$ cat src/rtl/avalon_mm_cmd_master_if.sv
// Command port and Avalon-MM bus of avalon_mm_cmd_master, grouped in one bundle.
//   cmd_*   : valid/ready command input (cmd_ready driven by the master)
//   rsp_*   : one-cycle response pulse with read data and error flag
//   err_count : saturating count of error responses
//   avm_*   : Avalon-MM master signals toward the register slave
// Modport "master" is the view of avalon_mm_cmd_master. Modport "slave" is the
// view of whatever drives commands and models the Avalon slave.
interface avalon_mm_cmd_master_if #(
  parameter int ADDR_WIDTH = 11,
  parameter int DATA_WIDTH = 32
);
  localparam int BE_W = DATA_WIDTH / 8;

  logic                  cmd_valid;
  logic                  cmd_ready;
  logic                  cmd_write;
  logic [ADDR_WIDTH-1:0] cmd_address;
  logic [BE_W-1:0]       cmd_byteenable;
  logic [DATA_WIDTH-1:0] cmd_writedata;

  logic                  rsp_valid;
  logic [DATA_WIDTH-1:0] rsp_readdata;
  logic                  rsp_error;
  logic [7:0]            err_count;

  logic [ADDR_WIDTH-1:0] avm_address;
  logic [BE_W-1:0]       avm_byteenable;
  logic                  avm_read;
  logic                  avm_write;
  logic [DATA_WIDTH-1:0] avm_writedata;
  logic [DATA_WIDTH-1:0] avm_readdata;
  logic                  avm_waitrequest;

  modport master (
    input  cmd_valid, cmd_write, cmd_address, cmd_byteenable, cmd_writedata,
    input  avm_readdata, avm_waitrequest,
    output cmd_ready, rsp_valid, rsp_readdata, rsp_error, err_count,
    output avm_address, avm_byteenable, avm_read, avm_write, avm_writedata
  );

  modport slave (
    output cmd_valid, cmd_write, cmd_address, cmd_byteenable, cmd_writedata,
    output avm_readdata, avm_waitrequest,
    input  cmd_ready, rsp_valid, rsp_readdata, rsp_error, err_count,
    input  avm_address, avm_byteenable, avm_read, avm_write, avm_writedata
  );
endinterface

$ cat src/rtl/avalon_mm_cmd_master.sv
// Single-outstanding Avalon-MM master. Accepts one command at a time on a
// valid/ready port, runs it as an Avalon read or write honouring waitrequest,
// and returns a one-cycle response. A transfer whose waitrequest stays high
// for TIMEOUT edges is aborted and answered with an error; a command with no
// byte lanes enabled is answered with an error without touching the bus.
// Ports:
//   iClk    : clock, rising edge
//   nReset  : synchronous, active-low reset
//   bus     : command/response/Avalon bundle (master modport)
// Parameters: ADDR_WIDTH, DATA_WIDTH, TIMEOUT (1..255).
module avalon_mm_cmd_master #(
  parameter int ADDR_WIDTH = 11,
  parameter int DATA_WIDTH = 32,
  parameter int TIMEOUT    = 16
) (
  input  logic                   iClk,
  input  logic                   nReset,
  avalon_mm_cmd_master_if.master bus
);

  localparam logic [7:0] WAIT_LAST = 8'(TIMEOUT - 1);

  typedef enum logic [1:0] {
    IDLE = 2'd0,
    BUS  = 2'd1,
    RESP = 2'd2
  } state_t;

  state_t     state;
  logic [7:0] wait_cnt;

  function automatic logic [7:0] sat_inc(input logic [7:0] v);
    return (v == 8'hFF) ? v : v + 8'd1;
  endfunction

  assign bus.cmd_ready = (state == IDLE);

  always_ff @(posedge iClk) begin
    if (!nReset) begin
      state              <= IDLE;
      wait_cnt           <= '0;
      bus.avm_address    <= '0;
      bus.avm_byteenable <= '0;
      bus.avm_read       <= 1'b0;
      bus.avm_write      <= 1'b0;
      bus.avm_writedata  <= '0;
      bus.rsp_valid      <= 1'b0;
      bus.rsp_error      <= 1'b0;
      bus.rsp_readdata   <= '0;
      bus.err_count      <= '0;
    end else begin
      case (state)
        IDLE: begin
          if (bus.cmd_valid) begin
            if (bus.cmd_byteenable != '0) begin
              // Word-align by clearing the two low address bits.
              bus.avm_address    <= bus.cmd_address & ~ADDR_WIDTH'(3);
              bus.avm_byteenable <= bus.cmd_byteenable;
              bus.avm_writedata  <= bus.cmd_writedata;
              bus.avm_read       <= ~bus.cmd_write;
              bus.avm_write      <= bus.cmd_write;
              wait_cnt           <= '0;
              state              <= BUS;
            end else begin
              bus.rsp_valid     <= 1'b1;
              bus.rsp_error     <= 1'b1;
              bus.rsp_readdata  <= '0;
              bus.err_count     <= sat_inc(bus.err_count);
              state             <= RESP;
            end
          end
        end

        BUS: begin
          // Completion is checked first so a release on the last allowed
          // edge still counts as a normal transfer.
          if (!bus.avm_waitrequest) begin
            bus.avm_read     <= 1'b0;
            bus.avm_write    <= 1'b0;
            bus.rsp_valid    <= 1'b1;
            bus.rsp_error    <= 1'b0;
            bus.rsp_readdata <= bus.avm_read ? bus.avm_readdata : '0;
            state            <= RESP;
          end else if (wait_cnt == WAIT_LAST) begin
            bus.avm_read     <= 1'b0;
            bus.avm_write    <= 1'b0;
            bus.rsp_valid    <= 1'b1;
            bus.rsp_error    <= 1'b1;
            bus.rsp_readdata <= '0;
            bus.err_count    <= sat_inc(bus.err_count);
            state            <= RESP;
          end else begin
            wait_cnt <= wait_cnt + 8'd1;
          end
        end

        RESP: begin
          bus.rsp_valid    <= 1'b0;
          bus.rsp_error    <= 1'b0;
          bus.rsp_readdata <= '0;
          state            <= IDLE;
        end

        default: state <= IDLE;
      endcase
    end
  end

endmodule
$ cat src/flat_wrapper.sv
// flat-port wrapper written by rule: the top's interface ports become plain ports
module avalon_mm_cmd_master_flat 
#(
  parameter int ADDR_WIDTH = 11,
  parameter int DATA_WIDTH = 32,
  parameter int TIMEOUT    = 16
)
  (iClk, nReset, bus_cmd_valid, bus_cmd_write, bus_cmd_address, bus_cmd_byteenable, bus_cmd_writedata, bus_avm_readdata, bus_avm_waitrequest, bus_cmd_ready, bus_rsp_valid, bus_rsp_readdata, bus_rsp_error, bus_err_count, bus_avm_address, bus_avm_byteenable, bus_avm_read, bus_avm_write, bus_avm_writedata);
  avalon_mm_cmd_master_if #(.ADDR_WIDTH(ADDR_WIDTH), .DATA_WIDTH(DATA_WIDTH)) bus_i ();
  input  logic iClk;
  input  logic nReset;
  input wire logic [$bits(bus_i.cmd_valid)-1:0] bus_cmd_valid;
  input wire logic [$bits(bus_i.cmd_write)-1:0] bus_cmd_write;
  input wire logic [$bits(bus_i.cmd_address)-1:0] bus_cmd_address;
  input wire logic [$bits(bus_i.cmd_byteenable)-1:0] bus_cmd_byteenable;
  input wire logic [$bits(bus_i.cmd_writedata)-1:0] bus_cmd_writedata;
  input wire logic [$bits(bus_i.avm_readdata)-1:0] bus_avm_readdata;
  input wire logic [$bits(bus_i.avm_waitrequest)-1:0] bus_avm_waitrequest;
  output wire logic [$bits(bus_i.cmd_ready)-1:0] bus_cmd_ready;
  output wire logic [$bits(bus_i.rsp_valid)-1:0] bus_rsp_valid;
  output wire logic [$bits(bus_i.rsp_readdata)-1:0] bus_rsp_readdata;
  output wire logic [$bits(bus_i.rsp_error)-1:0] bus_rsp_error;
  output wire logic [$bits(bus_i.err_count)-1:0] bus_err_count;
  output wire logic [$bits(bus_i.avm_address)-1:0] bus_avm_address;
  output wire logic [$bits(bus_i.avm_byteenable)-1:0] bus_avm_byteenable;
  output wire logic [$bits(bus_i.avm_read)-1:0] bus_avm_read;
  output wire logic [$bits(bus_i.avm_write)-1:0] bus_avm_write;
  output wire logic [$bits(bus_i.avm_writedata)-1:0] bus_avm_writedata;
  assign bus_i.cmd_valid = bus_cmd_valid;
  assign bus_i.cmd_write = bus_cmd_write;
  assign bus_i.cmd_address = bus_cmd_address;
  assign bus_i.cmd_byteenable = bus_cmd_byteenable;
  assign bus_i.cmd_writedata = bus_cmd_writedata;
  assign bus_i.avm_readdata = bus_avm_readdata;
  assign bus_i.avm_waitrequest = bus_avm_waitrequest;
  assign bus_cmd_ready = bus_i.cmd_ready;
  assign bus_rsp_valid = bus_i.rsp_valid;
  assign bus_rsp_readdata = bus_i.rsp_readdata;
  assign bus_rsp_error = bus_i.rsp_error;
  assign bus_err_count = bus_i.err_count;
  assign bus_avm_address = bus_i.avm_address;
  assign bus_avm_byteenable = bus_i.avm_byteenable;
  assign bus_avm_read = bus_i.avm_read;
  assign bus_avm_write = bus_i.avm_write;
  assign bus_avm_writedata = bus_i.avm_writedata;
  avalon_mm_cmd_master #(.ADDR_WIDTH(ADDR_WIDTH), .DATA_WIDTH(DATA_WIDTH), .TIMEOUT(TIMEOUT)) u_core (.iClk(iClk), .nReset(nReset), .bus(bus_i));
endmodule
$ cat config.mk
export PLATFORM = ihp-sg13g2
export DESIGN_NAME = avalon_mm_cmd_master_flat
export DESIGN_NICKNAME = d
export VERILOG_FILES = /design/src/rtl/avalon_mm_cmd_master_if.sv /design/src/rtl/avalon_mm_cmd_master.sv /design/src/flat_wrapper.sv
export SDC_FILE = /design/constraint.sdc
export NUM_CORES = 1
export LEC_CHECK = 0
export BUFFER_PORTS_ARGS = -buffer_cell sg13g2_buf_2
export CORE_MARGIN = 20
export CORE_UTILIZATION = 35
export CTS_CLUSTER_DIAMETER = 150
export DETAILED_ROUTE_END_ITERATION = 10
export SETUP_SLACK_MARGIN = 0.1
export SLEW_MARGIN = 10
export SYNTH_ARGS = -nofsm -noshare
export SYNTH_HDL_FRONTEND = slang
export SYNTH_SLANG_ARGS = --single-unit
$ cat constraint.sdc
create_clock -name iClk -period 1.9 [get_ports iClk]
set_input_delay 0.095 -clock iClk [delete_from_list [all_inputs] [get_ports iClk]]
set_output_delay 0.095 -clock iClk [all_outputs]
set_load 0.005 [all_outputs]
======== Word level (Yosys, flattened, before mapping) ========
Cells that the tools add are included.
storage, ports and cells
  register bits after elaboration ......... 99
  input bits .............................. 84
  output and inout bits ................... 92
  logic and storage cells ................. 72
cells by class
  $add $sub $neg .......................... 2
  equal/unequal tests ..................... 11
  multiplexer cells ....................... 37
  bitwise gates (word level) .............. 1
  reduce and logical (&&, ||, !) cells .... 10
operators with widths
  kind                                                 count
  two-way mux 32 bit                                   5
  one-hot mux 32 bit (3 select lines)                  1
  two-way mux 8 bit                                    9
  one-hot mux 8 bit (2 select lines)                   2
  adder 8 x 1 -> 8 bit, second input constant          2
  two-way mux 1 bit                                    11
  AND reduction 5 bit                                  2
  equality test 8 x 4 -> 1 bit, second input constant  1
  equality test 8 bit, second input constant           1
  two-way mux 2 bit                                    4
  != test 2 bit, second input constant                 4
  AND reduction 4 bit                                  2
  one-hot mux 1 bit (3 select lines)                   2
  != test 2 x 1 -> 1 bit, second input constant        2
  one-hot mux 1 bit (2 select lines)                   2
  one-hot mux 2 bit (2 select lines)                   1
  nonzero test 4 bit                                   1
  != test 3 x 2 -> 1 bit, second input constant        1
  AND reduction 3 bit                                  1
  nonzero test 3 bit                                   1
  equality test 2 x 1 -> 1 bit, second input constant  1
  equality test 2 bit, second input constant           1
  zero test 2 bit                                      1
  AND reduction 2 bit                                  1
  other kinds (2)                                      2

======== Depth between registers and ports, before layout ========
Gate-level depths: netlist (run 1).
  depth in word-level cells ............... 5
  mapped depth ............................ 7
  depth with buffers taken out ............ 4

======== Least setup slack after synthesis (run 1) ========
No wires, ideal clock.
  path kind ............................... register to register
  start point ............................. register u_core.wait_cnt[4]
  end point ............................... register u_core.bus.rsp_readdata[0] (netlist name)
  library setup time ...................... 0.119 ns
  data arrival time ....................... 0.971 ns
  data required time ...................... 1.781 ns
  slack ................................... 0.810 ns
  stages on the path, launching flop included .. 6
  path buffers ............................ 1
  period minus slack after synthesis ...... 1.090 ns
  cells stage by stage .................... dfrbpq_1 -> nor4_1 -> a21o_1 -> a21oi_2 -> buf_4 -> a21o_1
between the ends
  word-level cells in the longest chain between the ends .. 3
ends and longest elaborated chain
  element                           line                        source
  from (decl)                       avalon_mm_cmd_master.sv:30  logic [7:0] wait_cnt;
  from (signal assigned)            avalon_mm_cmd_master.sv:93  wait_cnt <= wait_cnt + 8'd1;
  equality test 8 x 4 -> 1 bit      avalon_mm_cmd_master.sv:84  end else if (wait_cnt == WAIT_LAST) begin
  != test 3 x 2 -> 1 bit (no line)  --
  AND reduction 4 bit (no line)     --
No other way between the ends.
A chain may end at the register's enable or synchronous reset.

======== Final worst setup path (run 1) ========
  start point ............................. input port bus_cmd_byteenable[3]
  end point ............................... register u_core.bus.rsp_readdata[18] (netlist name)
between the ends
  word-level cells in the longest chain between the ends .. 3
ends and longest elaborated chain
  element                        line                        source
  from (decl)                    flat_wrapper.sv:15          input wire logic [$bits(bus_i.cmd_byteenable)-1:0] bus_cmd_byteenable;
  nonzero test 4 bit             avalon_mm_cmd_master.sv:55  if (bus.cmd_byteenable != '0) begin
  != test 2 bit (no line)        --
  AND reduction 4 bit (no line)  --
No other way between the ends.

==> reports/results.tsv, run 1 <==
metric	value	unit
Worst R2R Start	u_core.wait_cnt[4]	
pre-CTS WS	379	ps
Area after DPL	10500	µm²
failing checks	max-fanout violations	
n_taps	0	
pins over their fanout limit	1	
synth unique cells	28	
Worst-Margin Slew	488	ps
share of the synthesized area in the top cell type	59.2	%
number of fill cells in the layout	1231	
first-pass GRT wire length	29700	µm
post-route ant nets	0	
Setup Skew	4.62	ps
total CTS buffers	17	
Seq cells post-synth	99	
fin area	12100	µm²
Worst Path Required	2080	ps
critical path's slowest cell	dlygate4sd3_1	
number of remaining DRC errors	0	
CP startpoint	bus_cmd_byteenable[3]	
Worst Path Max Fanout	8	
Yosys warning count	1	
Netlist Area Pre-Place	8190	µm²
r2r setup slk	360	ps
largest net degree at the start of global routing	17	
RSZ-0062 raised after global routing	no	
Final Setup Violations	0	
WP data arrival	1800	ps
DR WL/cell	24.8	µm
Final Hold Vio Count	0	
PortBufs	171	
Mapped Avg Cell Area	17.9	µm²
worst min path class	primary input to register	
startpoint types	primary input	
Power Total	0.00530	W
path depth of the worst reg2reg path	6	
most frequent cells in the layout	buf_2, nand2_1, dfrbpq_1, tiehi, a21oi_1	
Cell Chain, Critical Path	dlygate4sd3_1 -> buf_2 -> or4_1 -> a221oi_1 -> a21oi_2 -> buf_2 -> buf_1 -> a21o_1	
total I/O pin count	176	
Finished Core Util	53.8	%
max incr delay on CP	370	ps
Synth Instances	457	
WS Path Type	primary input to register	
RD Place Congestion	0.572	
GRT overflow	0	
Core Region	22500	µm²
PnR worst setup slack	286	ps
clock buffer depth	2	
Row Count	39	
Iteration-0 DRC Markers	183	
crit share post-route	84.9	%
Pwr Density	438	nW/µm²
outcome	finished, violations left	
Clk Latency, worst-skew pair	300	ps
TritonCTS clock tree	built	
Initial Utilization	36.4	%
Setup TNS	0	ps
clock sinks	99	
vias in the first global route	4256	
Layout area overhead	47.6	%
GRT Util Overall	7.15	%
Final nets	884	
Die ar.	37300	µm²
leading area contributor after synthesis	dfrbpq_1	
Slew Limit Fails	0	
maxcap violations	0	
most common cell after layout, fill and taps aside	buf_2	
Crit path top cell by count	buf_2	
LEAKAGE	739	nW
initial antenna violation count	0	
htree depth	4	
clk slew on worst S/H paths	30	ps
Vias	4104	
Peak Freq	620	MHz
hold path startpoint	bus_avm_readdata[16]	
DIE WIDTH	193	µm
Slew HR	80.5	%
largest cells by area after synthesis	dfrbpq_1, nand2_1, a21o_1	
WL final	20100	µm
Worst setup EP type	register	
drt via density	5.06	
WHS Path Cells	3	
placed wire-length estimate	15200	µm
die height	193	µm
sequential area share after synthesis	59.2	%
Root Buffer	buf_8	
fraction of layout cells with a size suffix above 1	23.8	%
router iterations before antenna repair	4	
# Post-CTS Setup Buffers	0	
Peak VDD IR	12200	µV
diodes inserted	0	
Tmin final	1610	ps
## area by class of cell
| cell class | count | area [µm²] | share of cell area [%] |
|---|---|---|---|
| flip-flops and latches | 99 | 4850 | 40.1 |
| tie cells | 101 | 733 | 6.06 |
| clock inverters | 13 | 70.8 | 0.585 |
| inverters | 8 | 43.5 | 0.360 |
| multi-input cells | 313 | 3000 | 24.8 |
| repair buffers | 260 | 2650 | 21.9 |
| clock buffers | 17 | 749 | 6.19 |
## state kept, by name, indices dropped and copies added (netlist names)
register	flops
u_core.bus.rsp_error	1
u_core.bus.rsp_valid	1
u_core.bus.rsp_readdata	32
u_core.state	2
u_core.bus.avm_read	1
u_core.bus.err_count	8
u_core.wait_cnt	8
u_core.bus.avm_byteenable	4
u_core.bus.avm_write	1
u_core.bus.avm_address	9
u_core.bus.avm_writedata	32
## cells by family after synthesis
| family | after synthesis | synth area share [%] |
|---|---|---|
| multiplexers | 10 | 2.21 |
| AND/OR/NAND/NOR | 200 | 21.0 |
| buffers and inverters | 43 | 3.96 |
| flip-flops | 99 | 59.2 |
| AO/OA/AOI/OAI | 103 | 13.5 |
| other | 2 | 0.177 |
## critical path: cells and delay by family
family	cells	cell delay (ps)
buffers and inverters	4	780
and+or+nand+nor	1	280
AOI/OAI and AO/OA	3	640
## report_power, final
group          switching (W)  internal (W)  total (W)
Combinational       0.000219      0.000201   0.000419
Clock               0.000644       0.00128    0.00193
Sequential         0.0000301       0.00293    0.00296
Total               0.000893       0.00441    0.00530
## worst paths after layout
check	end
setup / recovery	u_core.bus.rsp_readdata[18]
hold / removal	u_core.bus.rsp_readdata[16]
setup reg to reg	u_core.bus.rsp_readdata[18]
hold reg to reg	u_core.bus.avm_address[6]
## cell usage after synthesis, drive strengths merged
master / instances
and2: 44
inv: 8
buf: 35
and4: 3
nor2: 10
nand2b: 1
a21o: 38
nor3: 6
or4: 2
tiehi: 1
nand2: 101
a221oi: 5
dfrbpq: 99
nand3: 6
nand4: 12
tielo: 1
nand3b: 2
and3: 7
nor4: 5
o21ai: 8
mux2: 10
a21oi: 52
nor2b: 1
## metrics by stage
stage,hold WS (ps),cells
after floorplan,194,556
after global placement,267,732
after detailed placement,271,732
after CTS,0.905,809
after global routing,1.65,811
final,18.6,811
## per-layer routing
layer | track usage [%] | wire [µm]
Metal2 | 17.8 | 10600
Metal3 | 11.5 | 9120
Metal4 | 0 | 380
Metal5 | 0 | 19
## what timing repair did
item / CTS / global route
resized for setup: 0 / 0
hold buffers: 47 / 2
hold endpoints to repair: 48 / 2
(Power assumes the default switching activity.)
==> run 2: changes to the inputs <==
Settings changed: ABC_AREA set to 1.
Clock period 1.9 ns to 1.7 ns, I/O delays scaled along.
==> run 2 against run 1 <==
Against the previous run: the run still ends with max-fanout violations unresolved; final cell count is 8.6% higher; clock skew is 1.0 ps lower; area after synthesis is 1.5% lower; power is 14% higher; first-iteration DRC count is 14% higher; cell area is 2.8% higher; flip-flop and latch count stayed put; utilization is 1.8 points higher; worst hold slack worse by 5.3 ps; critical path depth is 1 higher; clock power is 10% higher.
==> reports/results.tsv, run 2 <==
metric	value	unit
largest net degree at the start of global routing	17	
crit share post-route	83.1	%
placed wire-length estimate	14700	µm
Power Total	0.00604	W
diodes inserted	0	
Slew HR	85.6	%
n_taps	0	
Worst Path Required	1870	ps
Tmin final	1410	ps
Mapped Avg Cell Area	16.3	µm²
Peak VDD IR	5510	µV
first-pass GRT wire length	30300	µm
vias in the first global route	4516	
synth unique cells	23	
path depth of the worst reg2reg path	9	
total CTS buffers	17	
WP data arrival	1580	ps
routed length on Metal3	9290	µm
top flop regs	u_core.bus.avm_writedata: 32 flops, u_core.bus.rsp_readdata: 32 flops, u_core.bus.avm_address: 9 flops	
Clk Latency, worst-skew pair	300	ps
Vias	4274	
CP Buf/Inv Count	4	
initial antenna violation count	0	
DRT Metal2 WL	10500	µm
drt via density	4.85	
RR Endpoint	u_core.bus.rsp_readdata[26]	
Slew Limit Fails	0	
clk slew on worst S/H paths	30	ps
clock buffer depth	2	
total I/O pin count	176	
Die ar.	36800	µm²
Final Setup Violations	0	
largest cells by area after synthesis	dfrbpq_1, a21oi_1, nand2_1	
hold endpoint	u_core.bus.avm_address[7]	
Peak Freq	708	MHz
Yosys warning count	1	
LEAKAGE	715	nW
share of the synthesized area in the top cell type	60.1	%
Core Region	22400	µm²
WL final	19900	µm
htree depth	4	
router iterations before antenna repair	4	
Final nets	954	
DR WL/cell	22.6	µm
failing checks	max-fanout violations	
most common cell after layout, fill and taps aside	buf_2	
WP depth	9	
Setup Skew	3.59	ps
most frequent cell after synthesis	dfrbpq_1	
maxcap violations	0	
outcome	finished, violations left	
Worst R2R Start	u_core.state[1]	
WS Path Type	register to register	
Worst path top cell family by delay	buffers and inverters	
most common flop cell mapped by yosys	dfrbpq_1	
sequential area share after synthesis	60.1	%
Pwr Density	486	nW/µm²
Netlist Area Pre-Place	8070	µm²
Worst-Margin Slew	360	ps
Layout area overhead	54.0	%
max incr delay on CP	210	ps
most frequent cells in the layout	buf_2, dfrbpq_1, tiehi, nand2_1, a21oi_1	
die height	192	µm
hold path startpoint	bus_cmd_address[7]	
TritonCTS clock tree	built	
Setup TNS	0	ps
critical path's slowest cell	buf_1	
leading area contributor after synthesis	dfrbpq_1	
Cell Chain, Critical Path	inv_1 -> nand2_2 -> inv_1 -> nand3_1 -> nand3_1 -> buf_1 -> buf_1 -> nand2_1 -> a21oi_1	
Final Hold Vio Count	0	
Row Count	39	
GRT overflow	0	
Iteration-0 DRC Markers	208	
DIE WIDTH	192	µm
Synth Instances	494	
routed wl Metal4	178	µm
fraction of layout cells with a size suffix above 1	23.2	%
number of remaining DRC errors	0	
Root Buffer	buf_8	
pins over their fanout limit	1	
WHS Path Cells	3	
Post-synth top cells	dfrbpq_1, nand2_1, a21oi_1	
GRT Util Overall	7.28	%
number of fill cells in the layout	1194	
RSZ-0062 raised after global routing	no	
r2r setup slk	290	ps
post-route ant nets	0	
RD Place Congestion	0.576	
Worst setup EP type	register	
PortBufs	171	
worst min path class	primary input to register	
Initial Utilization	36.1	%
Seq cells post-synth	99	
clock sinks	99	
Worst Path Max Fanout	8	
startpoint types	register	
[run 2: worst max path at each step]
stage                            startpoint  slack (ps)                     endpoint
floorplan           u_core.bus.err_count[0]         620      u_core.bus.err_count[0]
detailed placement          u_core.state[1]         300  u_core.bus.rsp_readdata[17]
CTS                         u_core.state[1]         300  u_core.bus.rsp_readdata[17]
finish                      u_core.state[1]         290  u_core.bus.rsp_readdata[26]
global placement            u_core.state[1]         360  u_core.bus.rsp_readdata[29]
global route                u_core.state[1]         130  u_core.bus.rsp_readdata[26]
[run 2: per-layer routing]
metal / part of all wire, % / vias up / global-route usage, %
Metal5: 0 / - / 0
Metal4: 0.89 / 0 / 0
Metal3: 47 / 47 / 12.0
Metal2: 52 / 1894 / 17.8
Metal1: - / 2333 / -
[run 2: cell type report]
cell class,instances,area (µm²),area share (%)
Multi-Input combinational cell,302,2580,20.8
Clock buffer,17,749,6.03
Clock inverter,13,70.8,0.569
Tie cell,101,733,5.90
Sequential cell,99,4850,39.0
Timing Repair Buffer,288,3110,25.0
Inverter,61,334,2.68
[run 2: worst min-delay path, cell delays in order]
cell and delay, ps:
buf_2 60, o21ai_1 100, a21oi_1 40
[run 2: what timing repair did]
item	4_1_cts	5_1_grt
setup buffers	0	0
endpoints found under the setup margin	0	1
resized for setup	0	1
hold buffers	75	0
endpoints found under the hold margin	74	0
[run 2: report_power, final]
group / internal [W] / total, W / switching, W
Sequential: 0.00331 / 0.00335 / 0.0000439
Clock: 0.00143 / 0.00213 / 0.000699
Combinational: 0.000283 / 0.000561 / 0.000278
Total: 0.00502 / 0.00604 / 0.00102
[run 2: through the flow]
step	setup slack (ps)	cell area, µm²	cells	utilization [%]	hold slack [ps]
after floorplan	622	8790	593	-	199
after CTS	299	12400	881	55.6	6.53
after global placement	361	10400	776	46.5	266
after detailed placement	304	10400	776	46.5	266
final	288	12400	881	55.6	13.3
after global routing	129	12400	881	55.6	6.64
[run 2: cells by family (layout without fill, tap and decap cells)]
family	after synthesis	after routing	synth area share, %
and+or+nand+nor	151	151	14.6
AOI/OAI and AO/OA	145	145	16.3
buffers and inverters	91	379	7.75
other	2	101	0.180
xor gates and xnor gates	6	6	1.08
DFF	99	99	60.1
==> run 3: changes to the inputs <==
Clock period 1.7 ns to 1.15 ns, I/O delays scaled along.
==> run 3 against run 2 <==
Against the previous run: the flow still finishes with violations (max-fanout violations); register-to-register slack got worse by 220 ps; wire length increased by 10%; sequential share of layout area decreased by 3.5 points.
==> reports/results.tsv, run 3 (synthesis results as in run 2) <==
metric	value	unit
outcome	finished, violations left	
failing checks	max-fanout violations	
Layout area overhead	69.7	%
clk slew on worst S/H paths	30	ps
die height	192	µm
router iterations before antenna repair	4	
Cell Chain, Critical Path	nor2_2 -> nand3_1 -> buf_4 -> buf_4 -> buf_4 -> o21ai_1 -> a21oi_2	
final hold slack	51.4	ps
drt via density	4.88	
Worst-Margin Slew	235	ps
RSZ-0062 raised after global routing	yes	
Die ar.	36800	µm²
Final nets	1003	
WP data arrival	1260	ps
DR WL/cell	23.6	µm
Final Non-Filler Cells	930	
Final Setup Violations	0	
initial antenna violation count	0	
largest net degree at the start of global routing	17	
TritonCTS clock tree	built	
worst min path class	primary input to register	
critical path's slowest cell	dfrbpq_2	
clock buffer depth	2	
Sw Ratio	17.4	%
diodes inserted	0	
RD Place Congestion	0.567	
fraction of layout cells with a size suffix above 1	34.5	%
most common cell after layout, fill and taps aside	buf_2	
Crit path top cell by count	buf_4	
Comb pwr share	12.0	%
clock network power share	34.3	%
Slew Limit Fails	0	
WL final	21900	µm
WHS Path Cells	4	
GRT Util Overall	7.47	%
Vias	4539	
Initial Utilization	36.1	%
Internal Pwr Total	0.00763	W
number of remaining DRC errors	0	
Root Buffer	buf_8	
htree depth	4	
Row Count	39	
placed wire-length estimate	14900	µm
switching pwr	0.00161	W
Area after DPL	10500	µm²
Tmin final	1090	ps
Slew HR	90.6	%
Setup Skew	2.89	ps
Pwr Density	675	nW/µm²
clock sinks	99	
LEAKAGE	670	nW
Peak Freq	921	MHz
Worst Path Required	1330	ps
DIE WIDTH	192	µm
pins over their fanout limit	1	
post-route ant nets	0	
total I/O pin count	176	
vias in the first global route	4645	
Core Region	22400	µm²
n_taps	0	
Final Hold Vio Count	0	
Peak VDD IR	16700	µV
top flop regs	u_core.bus.avm_writedata: 32 flops, u_core.bus.rsp_readdata: 32 flops, u_core.bus.avm_address: 9 flops	
maxcap violations	0	
DRT Metal2 WL	11900	µm
crit share post-route	94.4	%
startpoint types	register	
path depth of the worst reg2reg path	7	
Worst setup EP type	register	
Clk Latency, worst-skew pair	300	ps
Seq pwr share	53.7	%
Iteration-0 DRC Markers	208	
routed length on Metal3	9590	µm
Worst Path Max Fanout	7	
WS Path Type	register to register	
GRT overflow	0	
most frequent cells in the layout	buf_2, tiehi, dfrbpq_1, dlygate4sd3_1	
PortBufs	171	
first-pass GRT wire length	31000	µm
Power Total	0.00924	W
fin area	13700	µm²
routed wl Metal4	441	µm
Inst Count DP	790	
max incr delay on CP	190	ps
Finished Core Util	61.3	%
total CTS buffers	17	
-- run 3: cell types whose count changed in the layout (fill, tap and decap cells not counted), sizes merged --
cell	previous run	this run
dlygate4sd3	75	79
buf	230	275
-- run 3: area by class of cell --
cell class                      instances  area (µm²)
Fill cell                            1074        8660
Sequential cell                        99        4870
Timing Repair Buffer                  337        4030
Multi-Input combinational cell        302        2900
Clock buffer                           17         749
Tie cell                              101         733
Inverter                               61         352
Clock inverter                         13        70.8
-- run 3: layer usage --
metal | track usage [%] | vias up | part of all wire [%]
Metal3 | 12.0 | 72 | 44
Metal2 | 18.6 | 2028 | 54
Metal1 | - | 2435 | -
Metal4 | 0.122 | 4 | 2.0
Metal5 | 0 | - | 0.023
-- run 3: worst paths after layout --
check / from / to / slack [ps]
setup / recovery: u_core.state[1] / u_core.bus.avm_writedata[27] / 60
hold / removal: bus_avm_waitrequest / u_core.wait_cnt[7] / 50
setup reg to reg: u_core.state[1] / u_core.bus.avm_writedata[27] / 60
hold reg to reg: u_core.bus.avm_address[3] / u_core.bus.avm_address[3] / 290
-- run 3: timing repair --
action,CTS,global route
hold buffers,79,0
cloned,0,0
setup buffers,8,23
endpoints found under the hold margin,79,0
resized for setup,26,126
endpoints found under the setup margin,90,94
pin swaps,10,60
-- run 3: power by group through the flow --
stage	Sequential (W)	Clock [W]	Combinational [W]
2_1_floorplan	0.00499	0	0.000328
4_1_cts	0.00495	0.00325	0.000875
6_report	0.00496	0.00317	0.00111
5_1_grt	0.00497	0.00337	0.00120
3_3_place_gp	0.00499	0	0.000664
3_5_place_dp	0.00499	0	0.000679
-- run 3: critical path: cells and delay by family (launching register included) --
family,cells,cell delay (ps)
buf+inv,3,330
simple gates,2,230
compound gates,2,200
flops,1,190
-- run 3: metrics by stage --
| step | setup slack, ps | setup TNS [ps] |
|---|---|---|
| final | 64.8 | 0 |
| after global routing | 3.46 | 0 |
| after CTS | 85.3 | 0 |
| after detailed placement | -22.7 | -133 |
| after global placement | 20.3 | 0 |
| after floorplan | 72.2 | 0 |
